**src/rtl/alu_issue_station.sv**
```systemverilog
// Reservation station and issue scheduler for the combinational ALU.
// Buffers dispatched ops, wakes operands from the CDB, issues one ready entry per cycle.
module alu_issue_station #(
  parameter int unsigned DEPTH  = 8,
  parameter int unsigned OP_W   = 6,
  parameter int unsigned DATA_W = 32,
  parameter int unsigned TAG_W  = 4
) (
  input  logic              clk,
  input  logic              rst,
  input  logic              flush_from_rob,
  input  logic              dispatch_valid,
  input  logic [OP_W-1:0]   dispatch_op,
  input  logic [DATA_W-1:0] dispatch_v1,
  input  logic [DATA_W-1:0] dispatch_v2,
  input  logic [TAG_W-1:0]  dispatch_q1,
  input  logic [TAG_W-1:0]  dispatch_q2,
  input  logic              dispatch_rdy1,
  input  logic              dispatch_rdy2,
  input  logic [DATA_W-1:0] dispatch_imm,
  input  logic [DATA_W-1:0] dispatch_pc,
  input  logic [TAG_W-1:0]  dispatch_tag,
  output logic              full_to_decoder,
  input  logic              cdb_valid,
  input  logic [TAG_W-1:0]  cdb_tag,
  input  logic [DATA_W-1:0] cdb_data,
  output logic [OP_W-1:0]   op_to_alu,
  output logic [DATA_W-1:0] v1_to_alu,
  output logic [DATA_W-1:0] v2_to_alu,
  output logic [DATA_W-1:0] imm_to_alu,
  output logic [DATA_W-1:0] pc_to_alu,
  output logic [TAG_W-1:0]  tag_to_rob,
  output logic              is_empty_to_alu
);

  localparam int unsigned IDX_W = (DEPTH > 1) ? $clog2(DEPTH) : 1;

  logic [DEPTH-1:0]  busy;
  logic [DEPTH-1:0]  rdy1;
  logic [DEPTH-1:0]  rdy2;
  logic [OP_W-1:0]   e_op  [DEPTH];
  logic [DATA_W-1:0] e_v1  [DEPTH];
  logic [DATA_W-1:0] e_v2  [DEPTH];
  logic [TAG_W-1:0]  e_q1  [DEPTH];
  logic [TAG_W-1:0]  e_q2  [DEPTH];
  logic [DATA_W-1:0] e_imm [DEPTH];
  logic [DATA_W-1:0] e_pc  [DEPTH];
  logic [TAG_W-1:0]  e_tag [DEPTH];

  logic [IDX_W-1:0]  free_idx;
  logic [IDX_W-1:0]  sel_idx;
  logic              sel_found;
  logic              free_found;
  logic              accept;
  logic              byp1;
  logic              byp2;

  assign full_to_decoder = &busy;
  assign accept          = dispatch_valid & ~full_to_decoder;
  assign byp1            = ~dispatch_rdy1 & cdb_valid & (cdb_tag == dispatch_q1);
  assign byp2            = ~dispatch_rdy2 & cdb_valid & (cdb_tag == dispatch_q2);

  // Both pickers look only at registered state, so a slot freed or woken at an edge
  // becomes visible to dispatch/select one cycle later.
  always_comb begin
    free_idx   = '0;
    free_found = 1'b0;
    sel_idx    = '0;
    sel_found  = 1'b0;
    for (int unsigned i = 0; i < DEPTH; i++) begin
      if (!busy[i] && !free_found) begin
        free_idx   = IDX_W'(i);
        free_found = 1'b1;
      end
      if (busy[i] && rdy1[i] && rdy2[i] && !sel_found) begin
        sel_idx   = IDX_W'(i);
        sel_found = 1'b1;
      end
    end
  end

  always_ff @(posedge clk or negedge rst) begin
    if (!rst) begin
      busy            <= '0;
      rdy1            <= '0;
      rdy2            <= '0;
      for (int unsigned i = 0; i < DEPTH; i++) begin
        e_op[i]  <= '0;
        e_v1[i]  <= '0;
        e_v2[i]  <= '0;
        e_q1[i]  <= '0;
        e_q2[i]  <= '0;
        e_imm[i] <= '0;
        e_pc[i]  <= '0;
        e_tag[i] <= '0;
      end
      op_to_alu       <= '0;
      v1_to_alu       <= '0;
      v2_to_alu       <= '0;
      imm_to_alu      <= '0;
      pc_to_alu       <= '0;
      tag_to_rob      <= '0;
      is_empty_to_alu <= 1'b1;
    end else if (flush_from_rob) begin
      busy            <= '0;
      is_empty_to_alu <= 1'b1;
    end else begin
      for (int unsigned i = 0; i < DEPTH; i++) begin
        if (busy[i] && cdb_valid) begin
          if (!rdy1[i] && e_q1[i] == cdb_tag) begin
            e_v1[i] <= cdb_data;
            rdy1[i] <= 1'b1;
          end
          if (!rdy2[i] && e_q2[i] == cdb_tag) begin
            e_v2[i] <= cdb_data;
            rdy2[i] <= 1'b1;
          end
        end
      end

      if (sel_found) begin
        op_to_alu       <= e_op[sel_idx];
        v1_to_alu       <= e_v1[sel_idx];
        v2_to_alu       <= e_v2[sel_idx];
        imm_to_alu      <= e_imm[sel_idx];
        pc_to_alu       <= e_pc[sel_idx];
        tag_to_rob      <= e_tag[sel_idx];
        is_empty_to_alu <= 1'b0;
        busy[sel_idx]   <= 1'b0;
      end else begin
        is_empty_to_alu <= 1'b1;
      end

      // free_idx is never busy, so this cannot collide with the issue or wakeup writes.
      if (accept) begin
        busy[free_idx]  <= 1'b1;
        e_op[free_idx]  <= dispatch_op;
        e_v1[free_idx]  <= byp1 ? cdb_data : dispatch_v1;
        e_v2[free_idx]  <= byp2 ? cdb_data : dispatch_v2;
        e_q1[free_idx]  <= dispatch_q1;
        e_q2[free_idx]  <= dispatch_q2;
        rdy1[free_idx]  <= dispatch_rdy1 | byp1;
        rdy2[free_idx]  <= dispatch_rdy2 | byp2;
        e_imm[free_idx] <= dispatch_imm;
        e_pc[free_idx]  <= dispatch_pc;
        e_tag[free_idx] <= dispatch_tag;
      end
    end
  end

endmodule

```
**config.mk**
```make
export PLATFORM = asap7
export DESIGN_NAME = alu_issue_station
export DESIGN_NICKNAME = d
export VERILOG_FILES = /design/src/rtl/alu_issue_station.sv
export SDC_FILE = /design/constraint.sdc
export NUM_CORES = 2
export LEC_CHECK = 0
export BUFFER_PORTS_ARGS = -buffer_cell BUFx2_ASAP7_75t_R
export CAP_MARGIN = 20
export CORE_ASPECT_RATIO = 1.4
export CORE_MARGIN = 0.5
export CORE_UTILIZATION = 40
export CORNER = BC
export DETAILED_ROUTE_END_ITERATION = 8
export PLACE_DENSITY = 0.6
export SLEW_MARGIN = 20
export SYNTH_ARGS = -nofsm -noshare
export SYNTH_HDL_FRONTEND = slang
export SYNTH_SLANG_ARGS = --single-unit
```
**constraint.sdc**
```tcl
# times in ps, capacitances in fF
create_clock -name clk -period 380 [get_ports clk]
set_clock_uncertainty 5 [all_clocks]
set_input_delay 19 -clock clk [delete_from_list [all_inputs] [get_ports clk]]
set_output_delay 19 -clock clk [all_outputs]
set_load 0.5 [all_outputs]
```
# Word-level counts from Yosys, hierarchy flattened

Cells that the tools add are included.

Word-level logic and storage cells: 386
Bits of input ports: 189
Output and inout bits: 140
Bits in registers: 1331

$lt $le $gt $ge: 7
Bitwise operators: 16
Muxes and demuxes: 175
Reductions and logical operators: 96
Equality and inequality tests: 18

Operator list:

| operator                                                    | count |
|---|---|
| 2-to-1 mux 32 bit                                           | 59 |
| bitwise mux 256 bit                                         | 4 |
| 2-to-1 mux 256 bit                                          | 2 |
| binary-select mux 32 bit (select 3 bit)                     | 4 |
| bitwise mux 32 bit                                          | 3 |
| demux 32 bit (select 3 bit)                                 | 1 |
| == test 4 bit                                               | 18 |
| 2-to-1 mux 1 bit                                            | 69 |
| logical AND 1 bit                                           | 57 |
| bitwise mux 48 bit                                          | 1 |
| 2-to-1 mux 8 bit                                            | 6 |
| zero test 1 bit                                             | 36 |
| 2-to-1 mux 3 bit                                            | 11 |
| binary-select mux 6 bit (select 3 bit)                      | 1 |
| demux 6 bit (select 3 bit)                                  | 1 |
| 2-to-1 mux 6 bit                                            | 3 |
| bitwise mux 8 bit                                           | 2 |
| binary-select mux 4 bit (select 3 bit)                      | 1 |
| demux 4 bit (select 3 bit)                                  | 1 |
| 2-to-1 mux 4 bit                                            | 3 |
| AND 8 bit                                                   | 1 |
| >= comparator 4 bit (second input constant)                 | 2 |
| less-than comparator 3 x 4 -> 1 bit (second input constant) | 2 |
| inverter 3 -> 4 bit                                         | 2 |
| other kinds (11)                                            | 22 |

# Longest topological paths before layout

Word-level depth: 35
Depth in mapped cells: 12
Gate-level depth less buffers: 7

# Least setup slack after synthesis

Ideal clock, no wire load.

Kind: reg2reg
From: register busy[3]
To: register v2_to_alu[30]
Stages on the path, launching flop included: 13
Library setup time: 14.8 ps
Buffers on the path: 5
Data arrival time: 280.1 ps
Clock period less this slack: 299.9 ps
Setup slack: 80.1 ps
Data required time: 360.2 ps
Cell sequence: DFFASRHQNx1 > OA33x2 > BUFx3 > AND5x2 > AO221x1 > BUFx3 > BUFx6f > BUFx12f > BUFx4f > NAND2x1 > OA211x2 > OR3x1 > AND3x2

Longest elaborated chain between the ends: 20
Elaborated cells between the ends (all ways): 26
Classes of those cells: mux: 13; bitwise: 1; reduce/logical: 12

RTL lines:

| element                                              | line | source |
|---|---|---|
| start, declared                                      | 38   | `logic [DEPTH-1:0] busy;` |
| start signal, assigned                               | 84   | `busy <= '0;` |
| start signal, assigned                               | 105  | `busy <= '0;` |
| start signal, assigned by index                      | 129  | `busy[sel_idx] <= 1'b0;` |
| logical AND 1 bit (*) (3 in a row)                   | 75   | `if (busy[i] && rdy1[i] && rdy2[i] && !sel_found) begin` |
| 2-to-1 mux 1 bit                                     | 75   |  |
| zero test 1 bit                                      | 75   |  |
| logical AND 1 bit                                    | 75   |  |
| 2-to-1 mux 1 bit                                     | 75   |  |
| zero test 1 bit                                      | 75   |  |
| logical AND 1 bit                                    | 75   |  |
| 2-to-1 mux 1 bit                                     | 75   |  |
| zero test 1 bit                                      | 75   |  |
| logical AND 1 bit                                    | 75   |  |
| 2-to-1 mux 1 bit                                     | 75   |  |
| zero test 1 bit                                      | 75   |  |
| logical AND 1 bit                                    | 75   |  |
| 2-to-1 mux 3 bit                                     | 75   |  |
| inverter 3 -> 4 bit (implied by the code)            | 124  | `v2_to_alu <= e_v2[sel_idx];` |
| binary-select mux 32 bit (select 3 bit)              | 124  |  |
| 2-to-1 mux 32 bit (implied by the code) (2 in a row) | 124  |  |
| end signal, assigned                                 | 124  |  |
| end, declared                                        | 29   | `output logic [DATA_W-1:0] v2_to_alu,` |

Every way passes the cells marked *; elsewhere a longest branch is shown, timed or not. The select of a mux whose other input is x is not followed.
A chain may end at the register's enable or synchronous reset.

# Worst setup path in the final report

From: register busy[3]
To: register v1_to_alu[11]

Longest elaborated chain between the ends: 20
Elaborated cells between the ends (all ways): 26
Classes of those cells: mux: 13; bitwise: 1; reduce/logical: 12

RTL lines:

| element                                              | line | source |
|---|---|---|
| logical AND 1 bit (*) (3 in a row)                   | 75   |  |
| 2-to-1 mux 1 bit                                     | 75   |  |
| zero test 1 bit                                      | 75   |  |
| logical AND 1 bit                                    | 75   |  |
| 2-to-1 mux 1 bit                                     | 75   |  |
| zero test 1 bit                                      | 75   |  |
| logical AND 1 bit                                    | 75   |  |
| 2-to-1 mux 1 bit                                     | 75   |  |
| zero test 1 bit                                      | 75   |  |
| logical AND 1 bit                                    | 75   |  |
| 2-to-1 mux 1 bit                                     | 75   |  |
| zero test 1 bit                                      | 75   |  |
| logical AND 1 bit                                    | 75   |  |
| 2-to-1 mux 3 bit                                     | 75   |  |
| inverter 3 -> 4 bit (implied by the code)            | 123  | `v1_to_alu <= e_v1[sel_idx];` |
| binary-select mux 32 bit (select 3 bit)              | 123  |  |
| 2-to-1 mux 32 bit (implied by the code) (2 in a row) | 123  |  |
| end signal, assigned                                 | 123  |  |
| end, declared                                        | 28   | `output logic [DATA_W-1:0] v1_to_alu,` |

Marks and branches as above.

==> results.ini <==
[cells_and_area]
multi_input_comb_area_um2 = 469
stdcell_count = 10300
drive_above_1_share_pct = 30.2
layout.nets = 9857
seq_area_um2 = 505
antenna_cells = 0
fillers = 13500
area_growth_pct = 18.9

[clock_network]
clockBufferDepth = 3
cts_sinks = 1331
post_cts.repair.setup_buffers = 0
cts_tree = built
insertion_delay_ps = 86
cts_resized = 0
cts.htree.levels = 3
cts_buffers = 69
clk_pin_slew_ps = 24
hold_buffers = 1200
cts-root-buf = BUFx16f

[sta]
finalCritPeriodShare_pct = 97.5
slew_headroom_pct = 6.08
fmax_ghz = 2.70
fin_setup_tns_ps = 0
drv_slew = 0
rsz0062_at_grt = no
hold_viol = 0
finalSetupViolations = 0
period_minus_slack_ps = 370
tightest_slew_ps = 301

[floorplan]
coreArea_um2 = 2640
placementRows = 225
die_width_um = 44.6
io_pins = 329
dieArea_um2 = 2760
start_util_pct = 40.2
die_h_um = 62.0

[power_and_ir_drop]
p_seq_share_pct = 44.4
p_total_uw = 14600
p_comb_share_pct = 22.8
p_sw_share_pct = 29.6
vdd_drop_max_mv = 7.17
powerDensity_nw_per_um2 = 11500
power.internal_uw = 10300
p_clk_share_pct = 32.8
p_switching_uw = 4320
p_leak_uw = 0.751

[synth]
yosys_warnings = 1
ys.flop_type = DFFASRHQNx1
syn_avg_cell_area_um2 = 0.147
ys_ff_latch = 1331
yosysUniqueCellTypes = 34
synth_area_um2 = 1060
syn_inst = 7220
yosysSeqAreaShare_pct = 47.5
synthArstFlopShare_pct = 100

[detailed_routing]
firstDrtPassIters = 6
drt_iter0_drc = 2019
wl_per_cell_um = 3.11
route.antenna.remaining_nets = 0
wirelength_mm = 32.0
drc = 0
vias = 83200
via_per_inst = 8.09

[status]
outcome = finished clean

[worst_setup_path]
required_ps = 438
cpMaxStageDelayCell = DFFASRHQNx1
crit_chain = OA33x2 > AND5x2 > AO221x2 > BUFx6f > BUFx6f > NAND2x1 > OA211x2 > OR3x1 > AND3x2
cp_slowest_stage_delay_ps = 60
startpoint_type = register
worst-setup-path-type = reg -> reg
reg2reg_depth = 9
path_max_fanout = 40
cp_common_cell = BUFx6f
r2r-start = busy[3]
critPathArrivalTime_ps = 428
r2r-end = v1_to_alu[11]
reg2reg_slack_ps = 10
end_kind = register

[min_path]
whs_path_depth = 6
whs_endpoint = e_v1[21]
min_from = cdb_data[21]
min_path_type = in -> reg

[placed_design]
placedCellCount = 8958
hpwl_mm = 19.1
port_buffers = 328
routabilityCongestion = 0.573

[global_route]
grt_use_total_pct = 13.5
grt_pass1_wl_mm = 46.2
gr-total-overflow = 0
grt_pass1_vias = 73000
grt_start_max_net_pins = 108

[job]
maxCapViolations = 0

[synth_stat cells, types with 3 or more instances]
master       instances  area, um2
BUFx4f              12       1.40
OR3x1              288       25.2
DFFASRHQNx1       1331        505
OA33x2               3      0.437
AOI21x1              4      0.467
AND2x2             137       12.0
AND3x2              90       9.19
AND4x1               7      0.714
OA211x2            553       64.5
AO32x1              32       3.73
AOI22x1            494       72.0
AND5x1              14       1.63
XNOR2x2              5      0.802
NOR2x1             543       47.5
BUFx6f               3      0.437
OA21x2             112       11.4
AO21x1             674       59.0
NOR3x1               3      0.481
INVx1              712       31.1
XOR2x2              64       10.3
AND3x1              93       8.14
NAND2x1            778       68.1
BUFx2              679       49.5
BUFx3               86       7.52
OAI21x1             13       1.52
OAI22x1            480       70.0
[state kept, by name, summed over array words and instances (netlist names)]
| name | cells |
|---|---|
| v1_to_alu | 32 |
| e_q2 | 32 |
| pc_to_alu | 32 |
| rdy1 | 8 |
| e_op | 48 |
| tag_to_rob | 4 |
| e_v2 | 256 |
| e_v1 | 256 |
| e_imm | 256 |
| e_tag | 32 |
| e_pc | 256 |
| rdy2 | 8 |
| v2_to_alu | 32 |
| op_to_alu | 6 |
| is_empty_to_alu | 1 |
| busy | 8 |
| e_q1 | 32 |
| imm_to_alu | 32 |
[power by group through the flow]
stage	Clock (uW)	Combinational (uW)	Sequential (uW)
2_1_floorplan	0	2250	6410
3_3_place_gp	0	2980	6580
3_5_place_dp	0	2990	6580
4_1_cts	4800	3320	6480
5_1_grt	4950	3500	6510
6_report	4780	3330	6470
[layout by cell type, fill, tap and decap left out, drive strengths merged, types with 4 or more instances in the layout]
| master | count |
|---|---|
| AO21 | 674 |
| BUF | 1935 |
| AND2 | 137 |
| OR3 | 288 |
| INV | 727 |
| OA211 | 553 |
| AOI21 | 4 |
| DFFASRHQN | 1331 |
| TIEHI | 1331 |
| OAI21 | 13 |
| AOI22 | 494 |
| AND5 | 15 |
| OAI22 | 480 |
| NAND2 | 778 |
| AND3 | 183 |
| OA21 | 112 |
| AO32 | 32 |
| XNOR2 | 5 |
| XOR2 | 64 |
| NOR2 | 543 |
| AND4 | 7 |
[metal layers]
layer / GRT usage (%) / wire length (um)
M3: 29.0 / 16300
M2: 32.3 / 11200
M6: 0 / 1
M5: 1.94 / 682
M7: 0 / 0
M4: 2.54 / 3720
[worst max path at each step]
stage | start | to | slack, ps | depth (start not counted)
2_1_floorplan | busy[3] | v2_to_alu[30] | 80 | 12
3_3_place_gp | busy[3] | v2_to_alu[14] | 45 | 10
3_5_place_dp | busy[3] | v1_to_alu[13] | 42 | 10
4_1_cts | busy[3] | v1_to_alu[13] | 29 | 10
5_1_grt | busy[3] | v1_to_alu[11] | 9 | 9
6_report | busy[3] | v1_to_alu[11] | 10 | 9
[metrics by stage]
step | setup slack, ps | instance area [um2] | utilization, % | hold slack, ps
finish | 9.65 | 1260 | 47.8 | 10.6
floorplan | 80.1 | 1120 | - | -11.8
global placement | 44.9 | 1140 | 43.0 | 21.2
detailed placement | 41.8 | 1140 | 43.0 | 21.1
global route | 8.71 | 1260 | 47.8 | 10.6
CTS | 29.2 | 1260 | 47.8 | 0.131
[critical path: cells and delay by family (launching register included)]
kind / cells / cell delay (ps)
simple gates: 4 / 79
compound gates: 3 / 107
flops: 1 / 60
buf+inv: 2 / 50
[kinds of logic (layout without fill, tap and decap cells)]
logic type,count (synthesis),count (layout),synth area share (%)
other,1,1331,0.00411
buffers and inverters,1493,2664,8.49
XOR/XNOR,69,69,1.04
AO/OA/AOI/OAI,2370,2370,26.7
flip-flops,1331,1331,47.5
AND/OR/NAND/NOR,1956,1956,16.3
[area by class of cell]
cell class / count / area share [%]
Clock buffer: 107 / 2.82
Clock inverter: 17 / 0.174
Inverter: 712 / 2.47
Multi-Input combinational cell: 4395 / 37.1
Sequential cell: 1331 / 39.9
Tap cell: 563 / 1.30
Tie cell: 1331 / 4.61
Timing Repair Buffer: 1828 / 11.6
(Power assumes the default switching activity.)
